The PDK used here is ASAP7 with modified .lib files: the timing, capacitance and power values were changed, while the .lef, .gds and wire RC files are unchanged. All results below are for the modified .lib, and differ from what the original PDK gives.

===== config.mk =====
export PLATFORM = asap7
export DESIGN_NAME = mlp_result_framer
export DESIGN_NICKNAME = d
export VERILOG_FILES = /design/src/rtl/mlp_pkg.sv /design/src/rtl/axis_sync_fifo.sv /design/src/rtl/mlp_result_framer.sv
export SDC_FILE = /design/constraint.sdc
export NUM_CORES = 1
export LEC_CHECK = 0
export BC_NLDM_LIB_FILES = /design/modified/asap7sc7p5t_AO_RVT_FF_nldm_211120.lib /design/modified/asap7sc7p5t_INVBUF_RVT_FF_nldm_220122.lib /design/modified/asap7sc7p5t_OA_RVT_FF_nldm_211120.lib /design/modified/asap7sc7p5t_SIMPLE_RVT_FF_nldm_211120.lib /design/modified/asap7sc7p5t_SEQ_RVT_FF_nldm_220123.lib
export BUFFER_PORTS_ARGS = -buffer_cell BUFx2_ASAP7_75t_R
export CORE_ASPECT_RATIO = 1.1
export CORE_MARGIN = 1
export CORE_UTILIZATION = 29
export CORNER = BC
export CTS_CLUSTER_DIAMETER = 25
export DETAILED_ROUTE_END_ITERATION = 10
export PLACE_DENSITY = 0.58
export SYNTH_ARGS = -nofsm -noshare
export SYNTH_HDL_FRONTEND = slang
export SYNTH_SLANG_ARGS = --single-unit

===== constraint.sdc =====
# times in ps, capacitances in fF
create_clock -name ACLK -period 230 [get_ports ACLK]
set_input_delay 11.5 -clock ACLK [delete_from_list [all_inputs] [get_ports ACLK]]
set_output_delay 11.5 -clock ACLK [all_outputs]
set_load 0.5 [all_outputs]

===== src/rtl/mlp_pkg.sv =====
// mlp_pkg: shared widths and defaults for the MLP coprocessor and its result framer
package mlp_pkg;
  localparam int DEF_DATA_WIDTH = 32;
  localparam int DEF_BATCH = 64;
  localparam int COUNT_WIDTH = 16;
endpackage


===== src/rtl/axis_sync_fifo.sv =====
// axis_sync_fifo: first-word-fall-through synchronous FIFO with AXI-Stream handshakes
module axis_sync_fifo #(
  parameter int DATA_WIDTH = 32,
  parameter int DEPTH = 16
) (
  input  logic                  ACLK,
  input  logic                  ARESETN,
  input  logic                  s_valid,
  input  logic [DATA_WIDTH-1:0] s_data,
  output logic                  s_ready,
  output logic                  m_valid,
  output logic [DATA_WIDTH-1:0] m_data,
  input  logic                  m_ready
);
  localparam int AW = $clog2(DEPTH);
  logic [DATA_WIDTH-1:0] mem [DEPTH];
  logic [AW-1:0] wr_ptr, rd_ptr;
  logic [AW:0] count;
  logic live;
  logic push, pop;
  assign push = s_valid && s_ready;
  assign pop = m_valid && m_ready;
  assign s_ready = live && (count != (AW+1)'(DEPTH));
  assign m_valid = count != '0;
  assign m_data = m_valid ? mem[rd_ptr] : '0;
  always_ff @(posedge ACLK) begin
    if (push) mem[wr_ptr] <= s_data;
  end
  always_ff @(posedge ACLK) begin
    if (!ARESETN) begin
      live <= 1'b0;
      wr_ptr <= '0;
      rd_ptr <= '0;
      count <= '0;
    end else begin
      live <= 1'b1;
      if (push) wr_ptr <= wr_ptr + 1'b1;
      if (pop) rd_ptr <= rd_ptr + 1'b1;
      count <= count + (AW+1)'(push) - (AW+1)'(pop);
    end
  end
endmodule


===== src/rtl/mlp_result_framer.sv =====
// mlp_result_framer: buffers coprocessor results and re-frames them into BATCH-word TLAST bursts
module mlp_result_framer
  import mlp_pkg::*;
#(
  parameter int DATA_WIDTH = DEF_DATA_WIDTH,
  parameter int BATCH = DEF_BATCH,
  parameter int DEPTH = 16
) (
  input  logic                   ACLK,
  input  logic                   ARESETN,
  input  logic                   S_AXIS_TVALID,
  input  logic [DATA_WIDTH-1:0]  S_AXIS_TDATA,
  input  logic                   S_AXIS_TLAST,
  output logic                   S_AXIS_TREADY,
  output logic                   M_AXIS_TVALID,
  output logic [DATA_WIDTH-1:0]  M_AXIS_TDATA,
  output logic                   M_AXIS_TLAST,
  input  logic                   M_AXIS_TREADY,
  output logic                   batch_done,
  output logic [COUNT_WIDTH-1:0] batch_count
);
  localparam int BW = BATCH > 1 ? $clog2(BATCH) : 1;
  logic [BW-1:0] beat;
  logic fire, fire_last;
  logic unused_tlast;
  assign unused_tlast = S_AXIS_TLAST;
  axis_sync_fifo #(.DATA_WIDTH(DATA_WIDTH), .DEPTH(DEPTH)) u_fifo (
    .ACLK(ACLK),
    .ARESETN(ARESETN),
    .s_valid(S_AXIS_TVALID),
    .s_data(S_AXIS_TDATA),
    .s_ready(S_AXIS_TREADY),
    .m_valid(M_AXIS_TVALID),
    .m_data(M_AXIS_TDATA),
    .m_ready(M_AXIS_TREADY)
  );
  assign M_AXIS_TLAST = M_AXIS_TVALID && (beat == BW'(BATCH-1));
  assign fire = M_AXIS_TVALID && M_AXIS_TREADY;
  assign fire_last = fire && M_AXIS_TLAST;
  always_ff @(posedge ACLK) begin
    if (!ARESETN) begin
      beat <= '0;
      batch_done <= 1'b0;
      batch_count <= '0;
    end else begin
      batch_done <= fire_last;
      if (fire) beat <= fire_last ? '0 : beat + 1'b1;
      batch_count <= batch_count + COUNT_WIDTH'(fire_last);
    end
  end
endmodule


===== asap7_excerpts/config.mk =====
# Excerpt of asap7/config.mk
# A value set with ?= is a default, which the design's own settings replace.
export DONT_USE_CELLS          = *x1p*_ASAP7* *xp*_ASAP7*
export DONT_USE_CELLS          += SDF* ICG*
export PLACE_DENSITY ?= 0.60
export MIN_ROUTING_LAYER       ?= M2
export MIN_CLK_ROUTING_LAYER   ?= M4
export MAX_ROUTING_LAYER       ?= M7

===== asap7_excerpts/tech.lef =====
# Excerpt of asap7/lef/asap7_tech_1x_201209.lef
LAYER M2
  TYPE ROUTING ;
  DIRECTION HORIZONTAL ;
  WIDTH 0.018 ;
  PITCH 0.045 0.036 ;
END M2
LAYER M3
  TYPE ROUTING ;
  DIRECTION VERTICAL ;
  PITCH 0.036 ;
  WIDTH 0.018 ;
END M3
LAYER M4
  TYPE ROUTING ;
  DIRECTION HORIZONTAL ;
  PITCH 0.048 ;
  WIDTH 0.024 ;
END M4
LAYER M5
  TYPE ROUTING ;
  DIRECTION VERTICAL ;
  PITCH 0.048 ;
  WIDTH 0.024 ;
END M5
LAYER M6
  TYPE ROUTING ;
  DIRECTION HORIZONTAL ;
  PITCH 0.064 ;
  WIDTH 0.032 ;
END M6
LAYER M7
  TYPE ROUTING ;
  DIRECTION VERTICAL ;
  PITCH 0.064 ;
  WIDTH 0.032 ;
  TYPE ROUTING ;
  DIRECTION VERTICAL ;
END M7
# Excerpt of asap7/lef/asap7sc7p5t_28_R_1x_220121a.lef
SITE asap7sc7p5t
  CLASS CORE ;
  SIZE 0.054 BY 0.270 ;
END asap7sc7p5t

===== asap7_excerpts/setRC.tcl =====
# Excerpt of asap7/setRC.tcl
# kohm/um and fF/um, for estimates until the routed wires are extracted.
set_layer_rc -layer M2 -resistance 4.62311E-02 -capacitance 1.84542E-01
set_layer_rc -layer M3 -resistance 3.63251E-02 -capacitance 1.53955E-01
set_layer_rc -layer M4 -resistance 2.03083E-02 -capacitance 1.89434E-01
set_layer_rc -layer M5 -resistance 1.93005E-02 -capacitance 1.71593E-01
set_layer_rc -layer M6 -resistance 1.18619E-02 -capacitance 1.76146E-01
set_layer_rc -layer M7 -resistance 1.25311E-02 -capacitance 1.47030E-01
set_wire_rc -signal -resistance 3.23151E-02 -capacitance 1.73323E-01
set_wire_rc -clock -resistance 5.13971E-02 -capacitance 1.44549E-01

===== asap7_excerpts/modified/cells.lib =====
/* modified .lib (not the original values) */
/* Excerpt of the modified library that the flow read. Cells: for some kinds of gate, the type with
   the most total area after synthesis of run 1. It also covers part of the worst setup path after
   layout of run 1. Some of that path's arcs have their delay table, with only the index points near
   the path's slews and loads. Where several tables fit an arc's edges, the slowest sets its delay;
   tables that set no delay on this path are left out. The other tables are samples, cut to their
   first index points. All files have the units and conditions of the first. Everything else is left
   out. */
/* /design/modified/asap7sc7p5t_AO_RVT_FF_nldm_211120.lib (modified) */
library (asap7sc7p5t_AO_RVT_FF_nldm_211120) {
  delay_model : table_lookup;
  capacitive_load_unit (1,ff);
  leakage_power_unit : "1pW";
  time_unit : "1ps";
  voltage_unit : "1V";
  input_threshold_pct_fall : 50;
  input_threshold_pct_rise : 50;
  nom_voltage : 0.77;
  output_threshold_pct_fall : 50;
  output_threshold_pct_rise : 50;
  slew_lower_threshold_pct_fall : 10;
  slew_lower_threshold_pct_rise : 10;
  slew_upper_threshold_pct_fall : 90;
  slew_upper_threshold_pct_rise : 90;
  lu_table_template (delay_template_7x7_x1) {
    variable_1 : input_net_transition;
    variable_2 : total_output_net_capacitance;
  }
  power_lut_template (power_template_7x7_x1) {
    variable_1 : input_transition_time;
    variable_2 : total_output_net_capacitance;
  }
  cell (AO21x1_ASAP7_75t_R) {
    area : 0.08748;
    leakage_power () {
      value : 46.7486;
    }
    pin (Y) {
      direction : output;
      function : "(A1 * A2) + (B)";
      max_capacitance : 46.08;
      internal_power () {
        related_pin : "B";
        when : "(!A1 * !A2)";
        rise_power (power_template_7x7_x1) {
          index_1 ("5, 10, 20");
          index_2 ("0.72, 1.44, 2.88");
          values ( \
            "0.0996504, 0.104338, 0.108404", \
            "0.0948656, 0.0987232, 0.102931", \
            "0.092064, 0.0955608, 0.100005" \
          );
        }
      }
    }
    pin (A1) {
      direction : input;
      capacitance : 0.607608;
      rise_capacitance : 0.607608;
      fall_capacitance : 0.599365;
    }
    pin (A2) {
      direction : input;
      capacitance : 0.62149;
      rise_capacitance : 0.62149;
      fall_capacitance : 0.621321;
    }
    pin (B) {
      direction : input;
      capacitance : 0.621774;
      rise_capacitance : 0.614282;
      fall_capacitance : 0.621774;
    }
  }
  cell (AO33x2_ASAP7_75t_R) {
    area : 0.1458;
    pin (Y) {
      direction : output;
      function : "(A1 * A2 * A3) + (B1 * B2 * B3)";
      max_capacitance : 92.16;
      timing () {
        related_pin : "B2";
        timing_sense : positive_unate;
        timing_type : combinational;
        when : "(A1 * A2 * !A3 * B1 * B3)";
        cell_fall (delay_template_7x7_x1) {
          index_1 ("5, 10, 20");
          index_2 ("1.44, 2.88");
          values ( \
            "22.6295, 25.0176", \
            "23.8024, 26.1997", \
            "26.059, 28.4539" \
          );
        }
      }
    }
    pin (A1) {
      direction : input;
      capacitance : 0.534935;
      rise_capacitance : 0.53014;
      fall_capacitance : 0.534935;
    }
    pin (A2) {
      direction : input;
      capacitance : 0.471841;
      rise_capacitance : 0.471841;
      fall_capacitance : 0.469206;
    }
    pin (A3) {
      direction : input;
      capacitance : 0.504589;
      rise_capacitance : 0.504589;
      fall_capacitance : 0.501206;
    }
    pin (B1) {
      direction : input;
      capacitance : 0.567774;
      rise_capacitance : 0.567373;
      fall_capacitance : 0.567774;
    }
    pin (B2) {
      direction : input;
      capacitance : 0.51067;
      rise_capacitance : 0.51067;
      fall_capacitance : 0.503957;
    }
    pin (B3) {
      direction : input;
      capacitance : 0.531625;
      rise_capacitance : 0.531625;
      fall_capacitance : 0.52408;
    }
  }
}
/* /design/modified/asap7sc7p5t_INVBUF_RVT_FF_nldm_220122.lib (modified) */
library (asap7sc7p5t_INVBUF_RVT_FF_nldm_211120) {
  lu_table_template (delay_template_7x7_x1) {
    variable_1 : input_net_transition;
    variable_2 : total_output_net_capacitance;
  }
  cell (BUFx12f_ASAP7_75t_R) {
    area : 0.26244;
    pin (Y) {
      direction : output;
      function : "A";
      max_capacitance : 368.64;
      timing () {
        related_pin : "A";
        timing_sense : positive_unate;
        timing_type : combinational;
        cell_fall (delay_template_7x7_x1) {
          index_1 ("5, 10, 20, 40");
          index_2 ("5.76, 11.52, 23.04, 46.08");
          values ( \
            "7.22868, 8.25935, 9.97896, 13.0554", \
            "8.17433, 9.20577, 10.9384, 13.9947", \
            "9.95017, 10.9896, 12.7325, 15.7971", \
            "12.5223, 13.615, 15.4156, 18.5337" \
          );
        }
      }
    }
    pin (A) {
      direction : input;
      capacitance : 2.5237;
      rise_capacitance : 2.5237;
      fall_capacitance : 2.519;
    }
  }
  cell (BUFx2_ASAP7_75t_R) {
    area : 0.0729;
    leakage_power () {
      value : 57.4059;
    }
    pin (Y) {
      direction : output;
      function : "A";
      max_capacitance : 92.16;
      timing () {
        related_pin : "A";
        timing_sense : positive_unate;
        timing_type : combinational;
        cell_fall (delay_template_7x7_x1) {
          index_1 ("5, 10, 20");
          index_2 ("1.44, 2.88, 5.76");
          values ( \
            "7.90311, 9.20724, 11.4584", \
            "8.86947, 10.1746, 12.4085", \
            "10.7136, 12.0238, 14.2593" \
          );
        }
      }
    }
    pin (A) {
      direction : input;
      capacitance : 0.559731;
      rise_capacitance : 0.559731;
      fall_capacitance : 0.559405;
    }
  }
  cell (BUFx6f_ASAP7_75t_R) {
    area : 0.1458;
    pin (Y) {
      direction : output;
      function : "A";
      max_capacitance : 184.32;
      timing () {
        related_pin : "A";
        timing_sense : positive_unate;
        timing_type : combinational;
        cell_fall (delay_template_7x7_x1) {
          index_1 ("10, 20");
          index_2 ("2.88, 5.76, 11.52, 23.04");
          values ( \
            "7.88541, 8.84062, 10.4695, 13.3323", \
            "9.69995, 10.67, 12.2691, 15.1302" \
          );
        }
      }
    }
    pin (A) {
      direction : input;
      capacitance : 1.29317;
      rise_capacitance : 1.29317;
      fall_capacitance : 1.28973;
    }
  }
  cell (INVx1_ASAP7_75t_R) {
    area : 0.04374;
    leakage_power () {
      value : 11.4157;
    }
    pin (Y) {
      direction : output;
      function : "!A";
      max_capacitance : 46.08;
      timing () {
        related_pin : "A";
        timing_sense : negative_unate;
        timing_type : combinational;
        cell_rise (delay_template_7x7_x1) {
          index_1 ("5, 10, 20");
          index_2 ("0.72, 1.44");
          values ( \
            "4.83918, 6.67921", \
            "6.21629, 8.24607", \
            "8.16516, 10.8613" \
          );
        }
      }
    }
    pin (A) {
      direction : input;
      capacitance : 0.492276;
      rise_capacitance : 0.492248;
      fall_capacitance : 0.492276;
    }
  }
}
/* /design/modified/asap7sc7p5t_OA_RVT_FF_nldm_211120.lib (modified) */
library (asap7sc7p5t_OA_RVT_FF_nldm_211120) {
  lu_table_template (delay_template_7x7_x1) {
    variable_1 : input_net_transition;
    variable_2 : total_output_net_capacitance;
  }
  power_lut_template (power_template_7x7_x1) {
    variable_1 : input_transition_time;
    variable_2 : total_output_net_capacitance;
  }
  cell (OA211x2_ASAP7_75t_R) {
    area : 0.11664;
    leakage_power () {
      value : 65.922;
    }
    pin (Y) {
      direction : output;
      function : "(A1 * B * C) + (A2 * B * C)";
      max_capacitance : 92.16;
      timing () {
        related_pin : "A1";
        timing_sense : positive_unate;
        timing_type : combinational;
        cell_fall (delay_template_7x7_x1) {
          index_1 ("20, 40, 80, 160");
          index_2 ("1.44, 2.88");
          values ( \
            "24.2604, 26.9022", \
            "28.1491, 30.8419", \
            "34.136, 36.9444", \
            "43.254, 46.2536" \
          );
        }
      }
      internal_power () {
        related_pin : "C";
        when : "(!A1 * A2 * B)";
        rise_power (power_template_7x7_x1) {
          index_1 ("5, 10");
          index_2 ("1.44, 2.88");
          values ( \
            "0.210428, 0.215929", \
            "0.208476, 0.213791" \
          );
        }
      }
    }
    pin (A1) {
      direction : input;
      capacitance : 0.487049;
      rise_capacitance : 0.482975;
      fall_capacitance : 0.487049;
    }
    pin (A2) {
      direction : input;
      capacitance : 0.513377;
      rise_capacitance : 0.51306;
      fall_capacitance : 0.513377;
    }
    pin (B) {
      direction : input;
      capacitance : 0.393315;
      rise_capacitance : 0.393315;
      fall_capacitance : 0.387262;
    }
    pin (C) {
      direction : input;
      capacitance : 0.402535;
      rise_capacitance : 0.402535;
      fall_capacitance : 0.395228;
    }
  }
}
/* /design/modified/asap7sc7p5t_SIMPLE_RVT_FF_nldm_211120.lib (modified) */
library (asap7sc7p5t_SIMPLE_RVT_FF_nldm_250407) {
  lu_table_template (delay_template_7x7) {
    variable_1 : input_net_transition;
    variable_2 : total_output_net_capacitance;
  }
  cell (AND3x1_ASAP7_75t_R) {
    area : 0.08748;
    cell_leakage_power : 45.7824;
    leakage_power () {
      value : 45.7824;
    }
    pin (Y) {
      direction : output;
      function : "(A * B * C)";
      max_capacitance : 46.08;
      timing () {
        related_pin : "A";
        timing_sense : positive_unate;
        timing_type : combinational;
        cell_rise (delay_template_7x7) {
          index_1 ("5, 10, 20");
          index_2 ("0.72, 1.44, 2.88");
          values ( \
            "14.7516, 17.1492, 21.2431", \
            "15.9277, 18.3119, 22.3994", \
            "18.2589, 20.6556, 24.756" \
          );
        }
      }
    }
    pin (A) {
      direction : input;
      capacitance : 0.483458;
      rise_capacitance : 0.482792;
      fall_capacitance : 0.483458;
    }
    pin (B) {
      direction : input;
      capacitance : 0.453211;
      rise_capacitance : 0.453211;
      fall_capacitance : 0.444944;
    }
    pin (C) {
      direction : input;
      capacitance : 0.477609;
      rise_capacitance : 0.477609;
      fall_capacitance : 0.468774;
    }
  }
  cell (FAx1_ASAP7_75t_R) {
    area : 0.20412;
    cell_leakage_power : 81.4408;
    leakage_power () {
      value : 81.4408;
    }
    pin (CON) {
      direction : output;
      function : "(!A * !B) + (!A * !CI) + (!B * !CI)";
      max_capacitance : 46.08;
      timing () {
        related_pin : "A";
        timing_sense : negative_unate;
        timing_type : combinational;
        cell_rise (delay_template_7x7) {
          index_1 ("5, 10, 20");
          index_2 ("0.72, 1.44");
          values ( \
            "7.16351, 9.09126", \
            "7.8542, 9.78843", \
            "9.11768, 11.0518" \
          );
        }
      }
    }
    pin (SN) {
      direction : output;
      function : "(A * B * !CI) + (A * !B * CI) + (!A * B * CI) + (!A * !B * !CI)";
      max_capacitance : 46.08;
    }
    pin (A) {
      direction : input;
      capacitance : 1.65506;
      rise_capacitance : 1.65506;
      fall_capacitance : 1.65353;
    }
    pin (B) {
      direction : input;
      capacitance : 1.816;
      rise_capacitance : 1.81336;
      fall_capacitance : 1.816;
    }
    pin (CI) {
      direction : input;
      capacitance : 1.33754;
      rise_capacitance : 1.33572;
      fall_capacitance : 1.33754;
    }
  }
  cell (NAND2x1_ASAP7_75t_R) {
    area : 0.08748;
    cell_leakage_power : 33.5905;
    leakage_power () {
      value : 33.5905;
    }
    pin (Y) {
      direction : output;
      function : "(!A) + (!B)";
      max_capacitance : 46.08;
      timing () {
        related_pin : "A";
        timing_sense : negative_unate;
        timing_type : combinational;
        cell_rise (delay_template_7x7) {
          index_1 ("5, 10");
          index_2 ("0.72, 1.44, 2.88");
          values ( \
            "3.95502, 4.97617, 6.96114", \
            "4.79093, 5.81818, 7.81667" \
          );
        }
      }
    }
    pin (A) {
      direction : input;
      capacitance : 1.11135;
      rise_capacitance : 1.11135;
      fall_capacitance : 1.07667;
    }
    pin (B) {
      direction : input;
      capacitance : 1.11297;
      rise_capacitance : 1.11131;
      fall_capacitance : 1.11297;
    }
  }
  cell (NOR2x1_ASAP7_75t_R) {
    area : 0.08748;
    cell_leakage_power : 19.7253;
    leakage_power () {
      value : 19.7253;
    }
    pin (Y) {
      direction : output;
      function : "(!A * !B)";
      max_capacitance : 46.08;
      timing () {
        related_pin : "A";
        timing_sense : negative_unate;
        timing_type : combinational;
        cell_rise (delay_template_7x7) {
          index_1 ("5, 10, 20");
          index_2 ("0.72, 1.44, 2.88");
          values ( \
            "5.83477, 7.45926, 10.6366", \
            "6.88282, 8.55916, 11.7524", \
            "8.23304, 10.2317, 13.7799" \
          );
        }
      }
    }
    pin (A) {
      direction : input;
      capacitance : 1.02407;
      rise_capacitance : 0.989585;
      fall_capacitance : 1.02407;
    }
    pin (B) {
      direction : input;
      capacitance : 1.03794;
      rise_capacitance : 1.03794;
      fall_capacitance : 1.0361;
    }
  }
  cell (OR3x1_ASAP7_75t_R) {
    area : 0.08748;
    cell_leakage_power : 34.9472;
    leakage_power () {
      value : 34.9472;
    }
    pin (Y) {
      direction : output;
      function : "(A) + (B) + (C)";
      max_capacitance : 46.08;
      timing () {
        related_pin : "C";
        timing_sense : positive_unate;
        timing_type : combinational;
        cell_fall (delay_template_7x7) {
          index_1 ("5, 10");
          index_2 ("0.72, 1.44, 2.88");
          values ( \
            "11.2564, 12.7197, 15.1475", \
            "11.7605, 13.2232, 15.6504" \
          );
        }
      }
    }
    pin (A) {
      direction : input;
      capacitance : 0.647158;
      rise_capacitance : 0.647158;
      fall_capacitance : 0.645942;
    }
    pin (B) {
      direction : input;
      capacitance : 0.607055;
      rise_capacitance : 0.595445;
      fall_capacitance : 0.607055;
    }
    pin (C) {
      direction : input;
      capacitance : 0.639805;
      rise_capacitance : 0.626831;
      fall_capacitance : 0.639805;
    }
  }
  cell (XNOR2x2_ASAP7_75t_R) {
    area : 0.16038;
    cell_leakage_power : 80.2698;
    leakage_power () {
      value : 80.2698;
    }
    pin (Y) {
      direction : output;
      function : "(A * B) + (!A * !B)";
      max_capacitance : 92.16;
      timing () {
        related_pin : "A";
        timing_sense : non_unate;
        timing_type : combinational;
        cell_rise (delay_template_7x7) {
          index_1 ("5, 10");
          index_2 ("1.44, 2.88");
          values ( \
            "10.7824, 11.9614", \
            "11.3832, 12.565" \
          );
        }
      }
    }
    pin (A) {
      direction : input;
      capacitance : 0.995661;
      rise_capacitance : 0.989764;
      fall_capacitance : 0.995661;
    }
    pin (B) {
      direction : input;
      capacitance : 0.933193;
      rise_capacitance : 0.933193;
      fall_capacitance : 0.84476;
    }
  }
}
/* /design/modified/asap7sc7p5t_SEQ_RVT_FF_nldm_220123.lib (modified) */
library (asap7sc7p5t_SEQ_RVT_FF_nldm_220123) {
  lu_table_template (delay_template_7x7) {
    variable_1 : input_net_transition;
    variable_2 : total_output_net_capacitance;
  }
  power_lut_template (passive_power_template_7x1) {
    variable_1 : input_transition_time;
  }
  cell (DFFHQNx1_ASAP7_75t_R) {
    area : 0.2916;
    leakage_power () {
      value : 51.2373;
    }
    pin (QN) {
      direction : output;
      function : "IQN";
      max_capacitance : 46.08;
    }
    pin (CLK) {
      direction : input;
      capacitance : 0.51679;
      rise_capacitance : 0.512275;
      fall_capacitance : 0.51679;
      internal_power () {
        when : "(!D * !QN)";
        fall_power (passive_power_template_7x1) {
          index_1 ("5, 10, 20");
          values ( \
            "0.620447, 0.615439, 0.610982" \
          );
        }
      }
    }
    pin (D) {
      direction : input;
      capacitance : 0.615136;
      rise_capacitance : 0.615136;
      fall_capacitance : 0.613063;
    }
    ff (IQN,IQNN) {
      clocked_on : "CLK";
      next_state : "!D";
    }
  }
  cell (DFFHQNx3_ASAP7_75t_R) {
    area : 0.32076;
    pin (QN) {
      direction : output;
      function : "IQN";
      max_capacitance : 92.16;
      timing () {
        related_pin : "CLK";
        timing_sense : non_unate;
        timing_type : rising_edge;
        cell_fall (delay_template_7x7) {
          index_1 ("5, 10, 20");
          index_2 ("1.44, 2.88");
          values ( \
            "42.7145, 45.7459", \
            "44.1599, 47.1896", \
            "46.7139, 49.745" \
          );
        }
      }
    }
    pin (CLK) {
      direction : input;
      capacitance : 0.516952;
      rise_capacitance : 0.512832;
      fall_capacitance : 0.516952;
    }
    pin (D) {
      direction : input;
      capacitance : 0.615425;
      rise_capacitance : 0.615425;
      fall_capacitance : 0.613321;
    }
    ff (IQN,IQNN) {
      clocked_on : "CLK";
      next_state : "!D";
    }
  }
}

# results with the modified .lib
---- Yosys cells after proc, flatten, opt, wreduce, memory -nomap -nowiden ----
Memory sizes are Yosys's and may differ from the RTL's. A register that Yosys moved wholly into a read port is not among the register bits.
Cells that the tools add are included.
storage, ports and cells
  memory bits (read-only) ................. 0
  flip-flop bits (word level) ............. 37
  output and inout port bits .............. 52
  bits in latches ......................... 0
  memories ................................ 1
  input bits .............................. 37
  memory bits (writable) .................. 512
memories
  name        words  width  read ports  clocked after Yosys merged registers in  write ports  line                  text
  u_fifo.mem  16     32     1           1                                        1            axis_sync_fifo.sv:16  logic [DATA_WIDTH-1:0] mem [DEPTH];
cells by class
  multiply operators ...................... 0
  reduce and logical (&&, ||, !) cells .... 6
  mux-type cells .......................... 7
  shift-type cells ........................ 0
  equality and inequality tests ........... 2
  div/mod/pow operators ................... 0
  add/subtract/negate cells ............... 6
  $lt $le $gt $ge ......................... 0
  bitwise gates (word level) .............. 0
operators with widths
  operator             count
  $mux 32              1
  $add 16x1->16        1
  $add 4x1->4 const B  2
  $mux 4               2
  $add 6x1->6 const B  1
  $eq 6x6->1 const B   1
  $mux 6               1
  $add 5x1->5          1
  $logic_and 1x1->1    5
  $ne 5x5->1 const B   1
  $reduce_bool 5->1    1
  $sub 5x1->5          1
  $mux 1               3

---- Depth between registers and ports, before layout ----
Gate-level depths: netlist of run 1.
  depth in word-level cells ............... 5
  gate-level depth with buffers ........... 11

---- Modules after synthesis ----
A second synthesis of run 1 with hierarchy kept.
second synthesis, totals
  cells, all modules ...................... 3314
  area, all modules ....................... 393.762 um^2
modules (own cells, without submodules)
  module             instances  area an instance (um^2)  cells an instance
  axis_sync_fifo     1          376.295                  3174
  mlp_result_framer  1          17.467                   140

---- Worst setup path before layout of run 1 ----
No wires, ideal clock.
  path type ............................... register to register
  start ................................... register u_fifo.count[0]
  end ..................................... register u_fifo.count[4]
  required time ........................... 216.1 ps
  setup slack ............................. 44.9 ps
  data arrival time ....................... 171.2 ps
  cell stages (with the launch flop) ...... 11
  buffers on the path ..................... 2
  period minus slack after synthesis ...... 185.1 ps
  cells stage by stage .................... DFFHQNx1 -> AND4x1 -> BUFx2 -> AO211x2 -> BUFx2 -> OR2x2 -> FAx1 -> INVx1 -> OR4x1 -> AND3x1 -> OA21x2
on the way
  longest elaborated chain between the ends .. 5
ends and longest elaborated chain
  item                    line                  text
  start, declared         axis_sync_fifo.sv:18  logic [AW:0] count;
  start signal, assigned  axis_sync_fifo.sv:39  count <= count + (AW+1)'(push) - (AW+1)'(pop);
  $ne 5x5->1              axis_sync_fifo.sv:23  assign s_ready = live && (count != (AW+1)'(DEPTH));
  $logic_and 1x1->1       axis_sync_fifo.sv:23
  $logic_and 1x1->1       axis_sync_fifo.sv:21  assign push = s_valid && s_ready;
  $add 5x1->5             axis_sync_fifo.sv:39
  $sub 5x1->5 (*)         axis_sync_fifo.sv:39
Every way passes the cells marked *; elsewhere a longest branch is shown, timed or not.
A chain may end at the register's enable or synchronous reset.

---- Use of the excerpt's cells after synthesis of run 1 ----
instances and area
  cell                           count  total area (um^2)
  DFFHQNx1                       553    161.255
  AO21x1                         421    36.829
  OA211x2                        257    29.976
  BUFx2                          327    23.838
  INVx1                          544    23.795
  NAND2x1                        271    23.707
  AND3x1                         252    22.045
  OR3x1                          147    12.860
  AO33x2                         32     4.666
  XNOR2x2                        6      0.962
  NOR2x1                         10     0.875
  FAx1                           1      0.204
  types not in the excerpt (19)  488    53.669
  all cells                      3309   394.681

---- Worst setup path after layout of run 1, arc by arc ----
Extracted parasitics: loads include the wires, and delays are computed at the effective capacitance, not at the whole load.
launch
  path type ............................... register to output
  launch clock arrival .................... 45.1 ps
arc by arc
  cell      arc        edge in and out  wire delay to the input (ps)  input slew (ps)  fanout  output load (fF)  cell delay (ps)  output arrival (ps)
  DFFHQNx3  CLK to QN  rise to fall     0.0                           9.2              1       1.37              43.7             88.8
  BUFx6f    A to Y     fall to fall     0.1                           16.9             7       11.21             10.0             98.9
  BUFx12f   A to Y     fall to fall     2.6                           12.0             8       9.02              8.6              110.1
  BUFx12f   A to Y     fall to fall     1.3                           6.7              41      39.12             8.0              119.4
  OA211x2   A1 to Y    fall to fall     21.2                          66.8             1       0.74              30.8             171.4
  OR3x1     C to Y     fall to fall     0.1                           9.5              1       1.18              12.6             184.0
  AO33x2    B2 to Y    fall to fall     0.2                           6.5              1       1.09              22.4             206.6
  BUFx2     A to Y     fall to fall     0.2                           8.5              1       0.63              7.8              214.5
at the end point
  data arrival time ....................... 214.6 ps
  required time ........................... 218.5 ps
  setup slack ............................. 3.9 ps

# results with the modified .lib
==> impl_results.md, run 1 <==
- TritonCTS clock tree: built
- Wire length per cell: approximately 2.8 um
- CTS Sinks: 553
- Iteration-0 DRC Markers: around 700
- Final Wtd Congestion: between 0.5 and 0.6
- Die W: 37.2 um
- First-pass GRT wire length: 15.3 mm
- Setup TNS: 0 ps
- Clock latency at the later pin of the worst-skew pair: around 47 ps
- Die Y: between 40 and 50 um
- Clk root buf: BUFx8
- Setup crit end kind: output port
- Layout area overhead: 8.86%
- Via count: approximately 30000
- Cell family with most CP delay: compound AO/OA/AOI/OAI gates
- Number of global-route vias before repair: ~26000
- WP depth: 7
- Max Transition Viols Final: 0
- ANT nets after route: 0
- VDD IR-drop max: between 8 and 9 mV
- Die area: 1510 um2
- WHS Endpoint: u_fifo.mem[11][12]
- PwrDens: around 21000 nW/um2
- Largest net degree at the start of global routing: 98
- Worst EP arrival: approximately 210 ps
- Critical path's slowest cell: DFFHQNx3
- Fin util: between 30% and 40%
- R2R depth: 8
- Endpoints failing setup: 0
- Min Tclk post-route: ~230 ps
- Cell Chain, Critical Path: BUFx6f > BUFx12f > BUFx12f > OA211x2 > OR3x1 > AO33x2 > BUFx2
- FP Rows: around 140
- Reg2reg end: u_fifo.mem[11][23]
- Placeable Area: about 1400 um2
- Netlist cell types: 31
- Clock slew at reported path FFs: slightly below 20 ps
- Drt drc: 0
- Post-Syn Nets: about 3300
- Yosys reg bits: roughly 550
- Depth of the CTS H-tree: 1
- Share of layout cells above drive strength 1: between 20% and 30%
- Worst-case register-to-register setup slack: 21 ps
- Syn avg cell area: 0.119 um2
- Final hold violation count: 0
- Hold slack final: ~3.1 ps
- Buf/Inv on CP: 4
- Rel. slew slack: between 40% and 50%
- CP most frequent cell: BUFx12f
- Worst-margin pin slew: roughly 170 ps
- Fmax achieved: roughly 4400 MHz
- Post-synthesis sequential area ratio: between 40% and 50%
- Diodes inserted: 0
- Buffers from clock root to sink, at most: 3
- Hold Path Class: input pin to register
- Hold path cells: 6
- Final period util: approximately 98%
- Pre-CTS WS: approximately 25 ps
- P_leak: ~150 nW
- DRT Pass-1 Iters: 4
- Clock skew: around 6.1 ps
- Max cap viols: 0
- CTS Buf Count: 31
- CP peak stage delay: 44 ps
- Post-Syn Area: approximately 390 um2
- CP max FO: 41
- CP Class: register to output port
- RR Startpoint: u_fifo.count[2]
- Unrepaired setup endpoints after global routing: true
- Post-DP HPWL: roughly 6.3 mm
- NumNets Final: between 3000 and 4000
- Post-Synthesis Cells: ~3300
- Ports: 89
- Slack of the critical path: 3.90 ps
- WL final: between 10 and 15 mm
- Startpoint types: register
- Outcome: complete, no violations
- Tot GR Track Use: roughly 8%
- GRT overflow: 0
- HP Start: S_AXIS_TDATA[12]
- Yosys Warn Count: 1
- Worst Path Required: 219 ps
- Starting Density: 29.1%
- Via/cell ratio: 7.86
- IO Port Bufs: 87
==> area by class of cell <==
cell class | count | area [um2]
clock buffer | 37 | 10.8
clock inverter | 20 | 2.27
fill | 6157 | 926
inverter | 546 | 24.1
multi-input combinational | 1881 | 186
sequential | 553 | 161
tap | 358 | 10.4
timing repair buffer | 396 | 35.0
timing repair inverter | 1 | 0.0875
==> metal layers <==
layer	share of wire (%)	wire, um	global-route usage [%]	up-vias
M1	-	-	-	11387
M2	41	4310	19.6	16755
M3	49	5220	16.9	1580
M4	8.7	915	1.36	98
M5	1.1	113	0.835	0
M6	0	0	0	0
M7	0	0	0	-
==> through the flow <==
step	instance area [um2]	cells	total power, mW
finish	430	3792	9.08
global route	430	3792	9.35
CTS	426	3778	9.02
detailed placement	401	3551	6.57
global placement	401	3551	6.57
floorplan	395	3309	6.01
==> synth_stat cells (all sizes together) <==
cell type	number	area [um2]
DFFHQN	553	161
INV	546	23.9
AO21	421	36.8
BUF	329	24.0
NAND2	271	23.7
OA211	257	30.0
AND3	252	22.0
AOI21	164	19.1
OR3	147	12.9
OA21	105	10.7
OR4	105	10.7
AND4	45	4.59
AO33	32	4.67
AND2	16	1.40
OR5	11	1.28
NOR2	10	0.875
OAI21	9	1.05
OR2	8	0.700
AND5	6	0.875
XNOR2	6	0.962
OA31	4	0.875
AOI211	3	0.525
XOR2	3	0.481
AO31	2	0.467
NOR3	2	0.321
AO211	1	0.233
FA	1	0.204
==> registers in the layout (all words and copies together) (netlist names), named ones only <==
name and cells:
u_fifo.mem 512, u_fifo.count 5, u_fifo.wr_ptr 4, beat 6, u_fifo.rd_ptr 4, batch_done 1
batch_count 16, u_fifo.live 1
==> power by group <==
part	total [mW]	internal, mW	switching [mW]
logic	2.82	1.26	1.56
clock network	2.40	1.04	1.37
registers	3.85	3.65	0.203
==> logic make-up (layout without fill, tap and decap cells) <==
| kind of cell | count (synthesis) | count (layout) | share of synthesized area (%) |
|---|---|---|---|
| simple gates | 873 | 873 | 20.1 |
| fa+ha+maj | 1 | 1 | 0.0517 |
| buf+inv | 875 | 1000 | 12.1 |
| xor+xnor | 9 | 9 | 0.366 |
| compound gates | 998 | 998 | 26.5 |
| flops | 553 | 553 | 40.9 |
==> placed cells by master (no fill, tap or decap), types with 3 or more instances in the layout <==
| cell type | instances |
|---|---|
| DFFHQNx1 | 548 |
| INVx1 | 547 |
| AO21x1 | 421 |
| NAND2x1 | 271 |
| OA211x2 | 257 |
| BUFx2 | 251 |
| AND3x1 | 248 |
| AOI21x1 | 164 |
| OR3x1 | 147 |
| OA21x2 | 105 |
| OR4x1 | 105 |
| BUFx3 | 95 |
| AND4x1 | 45 |
| BUFx6f | 33 |
| AO33x2 | 32 |
| BUFx16f | 29 |
| AND2x2 | 15 |
| OR5x1 | 11 |
| NOR2x1 | 10 |
| OAI21x1 | 9 |
| OR2x2 | 8 |
| INVx3 | 8 |
| BUFx4f | 7 |
| XNOR2x2 | 6 |
| INVx4 | 6 |
| BUFx12f | 6 |
| AND5x1 | 5 |
| BUFx10 | 5 |
| AND3x2 | 4 |
| OA31x2 | 4 |
| DFFHQNx2 | 4 |
| BUFx8 | 4 |
| AOI211x1 | 3 |
| XOR2x2 | 3 |
==> how the worst max path moves through the flow <==
stage | startpoint | endpoint
4_1_cts | u_fifo.count[3] | M_AXIS_TDATA[17]
6_report | register | M_AXIS_TDATA[12]
5_1_grt | register | M_AXIS_TDATA[22]
3_5_place_dp | u_fifo.count[2] | u_fifo.mem[10][14]
3_3_place_gp | u_fifo.count[2] | u_fifo.mem[10][13]
2_1_floorplan | u_fifo.count[0] | u_fifo.count[4]
==> worst reg2reg max path, stage delays in order (launching register included) <==
cell and delay (ps):
DFFHQNx2 38, BUFx3 11, AND4x1 33, AOI211x1 36, BUFx3 17, BUFx3 16
AOI21x1 32, AO21x1 10, BUFx2 7
==> repair_timing <==
action,4_1_cts,5_1_grt
endpoints found under the hold margin,550,1
pin swaps,2,76
cloned,0,2
setup endpoints to repair,32,28
resized for setup,5,50
hold buffers,165,1
setup buffers,5,12
No activity file was read; power rests on OpenSTA's default activity.
==> run 2: changes to the inputs <==
==> constraint.sdc (replaced) <==
# times in ps, capacitances in fF
create_clock -name ACLK -period 230 [get_ports ACLK]
set_input_delay 46 -clock ACLK [delete_from_list [all_inputs] [get_ports ACLK]]
set_output_delay 46 -clock ACLK [all_outputs]
set_load 0.5 [all_outputs]
# results with the modified .lib
==> run 2 against run 1 <==
  * The run now ends with negative setup slack unresolved
  * Core utilization decreased by 0.29 points
  * Sequential cell count unchanged
  * Worst hold slack improved by 10 ps
  * Largest cell class unchanged
  * Combinational power increased by 7%
  * Final area decreased by 0.93%
  * Power increased by 2.3%
  * Non-clock buffer count decreased by 148
  * Routed wire length increased by 2.1%
  * Clock skew decreased by 0.82 ps
  * Highest routed layer is now M6
  * First-iteration DRC count decreased by 0.28%
  * Sequential share of layout area increased by 0.35 points
  * Final cell count decreased by 4.0%
  * Largest power group unchanged
==> impl_results.md, run 2 (same netlist as run 1, synthesis figures left out) <==
- M3 Routed Length: 5.34 mm (was 5.22 mm)
- CP max FO: 8 (was 41)
- Most common cell after layout, fill and taps aside: DFFHQNx1 (unchanged)
- Largest Register: u_fifo.mem (unchanged)
- Final Wtd Congestion: 0.547 (about the same)
- M4 wire length: 1.03 mm (was 915 um)
- Final hold violation count: 0 (unchanged)
- Die W: 37.2 um (unchanged)
- M2 wire length: 4.19 mm (was 4.31 mm)
- Placed Area: 399 um2 (was 401 um2)
- Max FFs per register: 512 (unchanged)
- Worst Path Required: 184 ps (was 219 ps)
- Outcome: finished, violations left (was complete, no violations)
- Clock latency at the later pin of the worst-skew pair: 44 ps (was 47 ps)
- Ports: 89 (unchanged)
- FP Rows: 143 (unchanged)
- Final Cell Area: 426 um2 (was 430 um2)
- IO Port Bufs: 87 (unchanged)
- Largest net degree at the start of global routing: 98 (unchanged)
- Endpoints failing setup: 32 (was 0)
- Die area: 1510 um2 (unchanged)
- Layout area overhead: 7.85% (was 8.86%)
- Routing usage on M4: 1.48% (was 1.36%)
- Total power after layout: 9.29 mW (was 9.08 mW)
- Pre-CTS WS: 21.6 ps (was 24.5 ps)
- Failing checks: negative setup slack
- Share of layout cells above drive strength 1: 22.8% (was 26.1%)
- Die Y: 40.7 um (unchanged)
- Max cap viols: 0 (unchanged)
- P_leak: 157 nW (was 150 nW)
- Iteration-0 DRC Markers: 704 (was 706)
- Drt drc: 0 (unchanged)
- Tot GR Track Use: 8.06% (was 8.03%)
- Via count: 29447 (was 29820)
- Unrepaired setup endpoints after global routing: true (unchanged)
- Clock skew: 5.32 ps (was 6.14 ps)
- Clock slew at reported path FFs: 12 ps (was 20 ps)
- TritonCTS clock tree: built (unchanged)
- Min Tclk post-route: 255 ps (was 226 ps)
- GR Util M2: 19.1% (was 19.6%)
- Placeable Area: 1360 um2 (unchanged)
- R2R depth: 6 (was 8)
- Biggest regs: u_fifo.mem x512, batch_count x16, beat x6 (unchanged)
- RR Startpoint: u_fifo.count[2] (unchanged)
- Starting Density: 29.1% (unchanged)
- GRT overflow: 0 (unchanged)
- ANT nets after route: 0 (unchanged)
- Max Transition Viols Final: 0 (unchanged)
- Diodes inserted: 0 (unchanged)
- Slack of the critical path: -24.7 ps (was 3.90 ps)
- HP Start: S_AXIS_TDATA[8] (was S_AXIS_TDATA[12])
- Startpoint types: register (unchanged)
- WL final: 10.8 mm (was 10.6 mm)
- Number of global-route vias before repair: 24983 (was 25860)
- Worst EP arrival: 209 ps (was 215 ps)
- Hold path cells: 2 (was 6)
- Wire length per cell: 2.96 um (was 2.78 um)
- Clk root buf: BUFx8 (unchanged)
- Buffers from clock root to sink, at most: 3 (unchanged)
- PwrDens: 21800 nW/um2 (was 21100 nW/um2)
- CP Class: register to output port (unchanged)
- Most frequent cells in the layout: 549 x DFFHQNx1, 545 x INVx1, 421 x AO21x1, 270 x NAND2x1, 257 x OA211x2 (was 548 x DFFHQNx1, 547 x INVx1, 421 x AO21x1, 271 x NAND2x1, 257 x OA211x2)
- CTS Buf Count: 31 (unchanged)
- Worst-margin pin slew: 133 ps (was 171 ps)
- Fmax achieved: 3930 MHz (was 4420 MHz)
- Via/cell ratio: 8.09 (was 7.86)
- DRT Pass-1 Iters: 4 (unchanged)
- Busiest layer in global routing: M2 (unchanged)
- Setup crit end kind: output port (unchanged)
- Depth of the CTS H-tree: 1 (unchanged)
- M3 Use GR: 17.1% (was 16.9%)
- Rel. slew slack: 58.4% (was 46.6%)
- Hold slack final: 13.3 ps (was 3.09 ps)
- NumNets Final: 3299 (was 3448)
- First-pass GRT wire length: 15.3 mm (about the same)
- Final period util: 111% (was 98.3%)
- VDD IR-drop max: 9.34 mV (was 8.73 mV)
- CTS Sinks: 553 (unchanged)
- Post-DP HPWL: 6.10 mm (was 6.30 mm)
- Hold Path Class: input pin to register (unchanged)
run 2: changes by cell type in the layout (fill, tap and decap cells not counted), moves of 2 or more:
cell | previous run | this run
BUFx2 | 251 | 66
BUFx12f | 6 | 30
BUFx6f | 33 | 42
BUFx4f | 7 | 15
BUFx16f | 29 | 35
BUFx3 | 95 | 91
INVx3 | 8 | 4
BUFx10 | 5 | 2
INVx1 | 547 | 545
INVx4 | 6 | 4
run 2: path summary, 6_finish.rpt:
| check | end | slack [ps] |
|---|---|---|
| worst max-delay path | M_AXIS_TDATA[28] | -25 |
| worst min-delay path | u_fifo.mem[15][8] | 13 |
| worst max register to register | u_fifo.mem[7][16] | 24 |
| worst min register to register | u_fifo.mem[2][11] | 38 |
run 2: critical path, cell delays in order, from the launching register on:
cell	delay [ps]
DFFHQNx3	45
BUFx3	10
BUFx16f	8
BUFx12f	9
BUFx12f	8
BUFx3	7
NAND2x1	2
OA211x2	23
OR3x1	12
AO33x2	22
BUFx3	7
run 2: stage by stage:
stage	utilization, %	TNS [ps]	std cells
final	31.4	-644	3641
after floorplan	-	0	3309
after CTS	31.0	-579	3613
after global routing	31.4	-890	3641
after detailed placement	29.5	0	3534
after global placement	29.5	0	3534
run 2: final cells by class:
type | count | area, um2
clock buffers | 41 | 11.3
flip-flops and latches | 553 | 161
fillers | 6067 | 930
well taps | 358 | 10.4
multi-input cells | 1881 | 186
repair buffers | 248 | 31.0
clock inverters | 14 | 2.00
inverters | 546 | 24.0
run 2: layer usage:
metal  share of wire (%)  up-vias
M7                     0        -
M6                 0.019        0
M5                   2.0        4
M4                   9.6      144
M3                    49     1666
M2                    39    16546
M1                     -    11087
run 2: report_power, final:
group          switching, mW  internal (mW)  leakage [nW]  total [mW]
combinational           1.61           1.40           120        3.01
clock                   1.36           1.07          7.78        2.43
sequential             0.204           3.65          28.6        3.85
run 2: what timing repair did:
item | CTS | global route
gates cloned | 13 | 14
hold buffers | 0 | 0
pin swaps | 64 | 47
setup buffers | 11 | 15
resized for setup | 94 | 50
endpoints found under the setup margin | 33 | 32
==> run 3: changes to the inputs <==
Settings changed: RECOVER_POWER set to 50.
# results with the modified .lib
==> run 3 against run 2 <==
  * The run still ends with negative setup slack unresolved
  * Register-to-register slack lost 38 ps
  * Power shrank 0.25%
  * Die area is the same
  * Sequential share of layout area grew 0.11 points
  * Worst setup slack lost 0.21 ps
  * Critical endpoint unchanged
  * Worst hold slack lost 0.64 ps
  * Count of clock-buffer cells in the layout is the same
==> impl_results.md, run 3 (same netlist as run 1, synthesis figures left out) <==
- Number of global-route vias before repair: 24983 (unchanged)
- Clk root buf: BUFx8 (unchanged)
- Max cap viols: 0 (unchanged)
- Die W: 37.2 um (unchanged)
- Comb pwr share: 32.3% (was 32.4%)
- Outcome: finished, violations left (unchanged)
- Clock slew at reported path FFs: 13 ps (was 12 ps)
- CP max FO: 8 (unchanged)
- FF/Latch Area: 161 um2 (about the same)
- Largest net degree at the start of global routing: 98 (unchanged)
- M2 wire length: 4.20 mm (was 4.19 mm)
- Clock latency at the later pin of the worst-skew pair: 44 ps (about the same)
- CTS Sinks: 553 (unchanged)
- CP most frequent cell: BUFx3 (unchanged)
- Worst Path Required: 184 ps (about the same)
- Switching power: 3.17 mW (about the same)
- Worst-case register-to-register setup slack: -13 ps (was 24 ps)
- Drt drc: 0 (unchanged)
- Worst-margin pin slew: 207 ps (was 133 ps)
- Biggest regs: u_fifo.mem x512, batch_count x16, beat x6 (unchanged)
- Max FFs per register: 512 (unchanged)
- Diodes inserted: 0 (unchanged)
- TritonCTS clock tree: built (unchanged)
- Most common cell after layout, fill and taps aside: DFFHQNx1 (unchanged)
- HP Start: S_AXIS_TDATA[8] (unchanged)
- CTS Buf Count: 31 (unchanged)
- Starting Density: 29.1% (unchanged)
- Final Cell Area: 424 um2 (was 426 um2)
- Tot GR Track Use: 8.06% (unchanged)
- Sw Ratio: 34.2% (about the same)
- Fin util: 31.3% (was 31.4%)
- Placeable Area: 1360 um2 (unchanged)
- Setup crit end kind: output port (unchanged)
- Most frequent cells in the layout: 550 x DFFHQNx1, 546 x INVx1, 421 x AO21x1, 270 x NAND2x1, 257 x OA211x2 (was 549 x DFFHQNx1, 545 x INVx1, 421 x AO21x1, 270 x NAND2x1, 257 x OA211x2)
- Clk pwr share: 26.2% (was 26.1%)
- Internal: 6.10 mW (was 6.12 mW)
- Total power after layout: 9.27 mW (was 9.29 mW)
- Largest Register: u_fifo.mem (unchanged)
- Hold Path Class: input pin to register (unchanged)
- Clock skew: 5.43 ps (was 5.32 ps)
- Unrepaired setup endpoints after global routing: true (unchanged)
- Setup TNS: -997 ps (was -644 ps)
- Placed Area: 399 um2 (unchanged)
- Failing checks: negative setup slack (unchanged)
- RR Startpoint: u_fifo.count[2] (unchanged)
- M3 Routed Length: 5.35 mm (was 5.34 mm)
- Slack of the critical path: -24.9 ps (was -24.7 ps)
- Pre-CTS WS: 21.6 ps (unchanged)
- P_leak: 155 nW (was 157 nW)
- Final period util: 111% (about the same)
- Worst EP arrival: 209 ps (about the same)
- Share of layout cells above drive strength 1: 22.7% (was 22.8%)
- First-pass GRT wire length: 15.3 mm (unchanged)
- Post-DP HPWL: 6.10 mm (unchanged)
- Ports: 89 (unchanged)
- Cell family with most CP delay: buffers and inverters (unchanged)
- Via count: 29537 (was 29447)
- Multi-input gate area: 185 um2 (was 186 um2)
- Buf/Inv on CP: 6 (unchanged)
- Buffers from clock root to sink, at most: 3 (unchanged)
- Wire length per cell: 2.96 um (about the same)
- ANT nets after route: 0 (unchanged)
- CP Class: register to output port (unchanged)
- Final Wtd Congestion: 0.547 (unchanged)
- WL final: 10.8 mm (about the same)
- Placed insts: 3534 (unchanged)
- IO Port Bufs: 87 (unchanged)
- CP peak stage delay: 45 ps (about the same)
- Hold Buf Count CTS: 0 (unchanged)
- Via/cell ratio: 8.11 (was 8.09)
- Cell Chain, Critical Path: BUFx3 > BUFx16f > BUFx12f > BUFx12f > BUFx3 > NAND2x1 > OA211x2 > OR3x1 > AO33x2 > BUFx3 (unchanged)
- Min Tclk post-route: 255 ps (about the same)
- Hold slack final: 12.7 ps (was 13.3 ps)
- NumNets Final: 3299 (unchanged)
- Max Transition Viols Final: 0 (unchanged)
- Die Y: 40.7 um (unchanged)
- Filler Cells Inserted: 6090 (was 6067)
- FP Rows: 143 (unchanged)
- Endpoints failing setup: 73 (was 32)
- VDD IR-drop max: 9.59 mV (was 9.34 mV)
- Critical path's slowest cell: DFFHQNx3 (unchanged)
- Rel. slew slack: 35.4% (was 58.4%)
- M4 wire length: 1.01 mm (was 1.03 mm)
- Fmax achieved: 3920 MHz (was 3930 MHz)
- Iteration-0 DRC Markers: 658 (was 704)
- Die area: 1510 um2 (unchanged)
- Final hold violation count: 0 (unchanged)
- Startpoint types: register (unchanged)
- Non-Filler Instances: 3641 (unchanged)
- PwrDens: 21800 nW/um2 (about the same)
- GRT overflow: 0 (unchanged)
- Layout area overhead: 7.52% (was 7.85%)
- Depth of the CTS H-tree: 1 (unchanged)
- DRT Pass-1 Iters: 4 (unchanged)
- Flop pwr share: 41.6% (was 41.5%)
[run 3: repair_timing]
action / CTS / global route
setup buffers: 11 / 15
gates cloned: 13 / 14
resized for setup: 94 / 50
pin swaps: 64 / 47
setup endpoints to repair: 33 / 32
[run 3: worst paths after layout]
check / to / depth (start not counted)
worst min register to register: u_fifo.mem[2][11] / 2
worst max-delay path: M_AXIS_TDATA[28] / 10
worst max register to register: u_fifo.mem[7][16] / 6
worst min-delay path: u_fifo.mem[15][8] / 2
[run 3: layer usage]
| layer | global-route usage, % | share of wire [%] | up-vias |
|---|---|---|---|
| M3 | 17.1 | 50 | 1683 |
| M7 | 0 | 0 | - |
| M6 | 0 | 0.019 | 0 |
| M5 | 1.27 | 2.0 | 2 |
| M4 | 1.48 | 9.4 | 147 |
| M1 | - | - | 11087 |
| M2 | 19.1 | 39 | 16618 |
[run 3: power by group through the flow]
stage / sequential [mW] / combinational [mW] / clock [mW]
2_1_floorplan: 3.92 / 2.09 / 0
3_3_place_gp: 3.94 / 2.62 / 0
3_5_place_dp: 3.94 / 2.63 / 0
4_1_cts: 3.87 / 2.85 / 2.44
5_1_grt: 3.87 / 3.13 / 2.54
6_report: 3.85 / 2.99 / 2.43
[run 3: final cells by class]
type                    count  area share (%)
multi-input cells        1881            43.7
clock buffers              41            2.67
inverters                 546            5.64
well taps                 358            2.46
clock inverters            14           0.471
flip-flops and latches    553            38.0
repair buffers            248            7.04
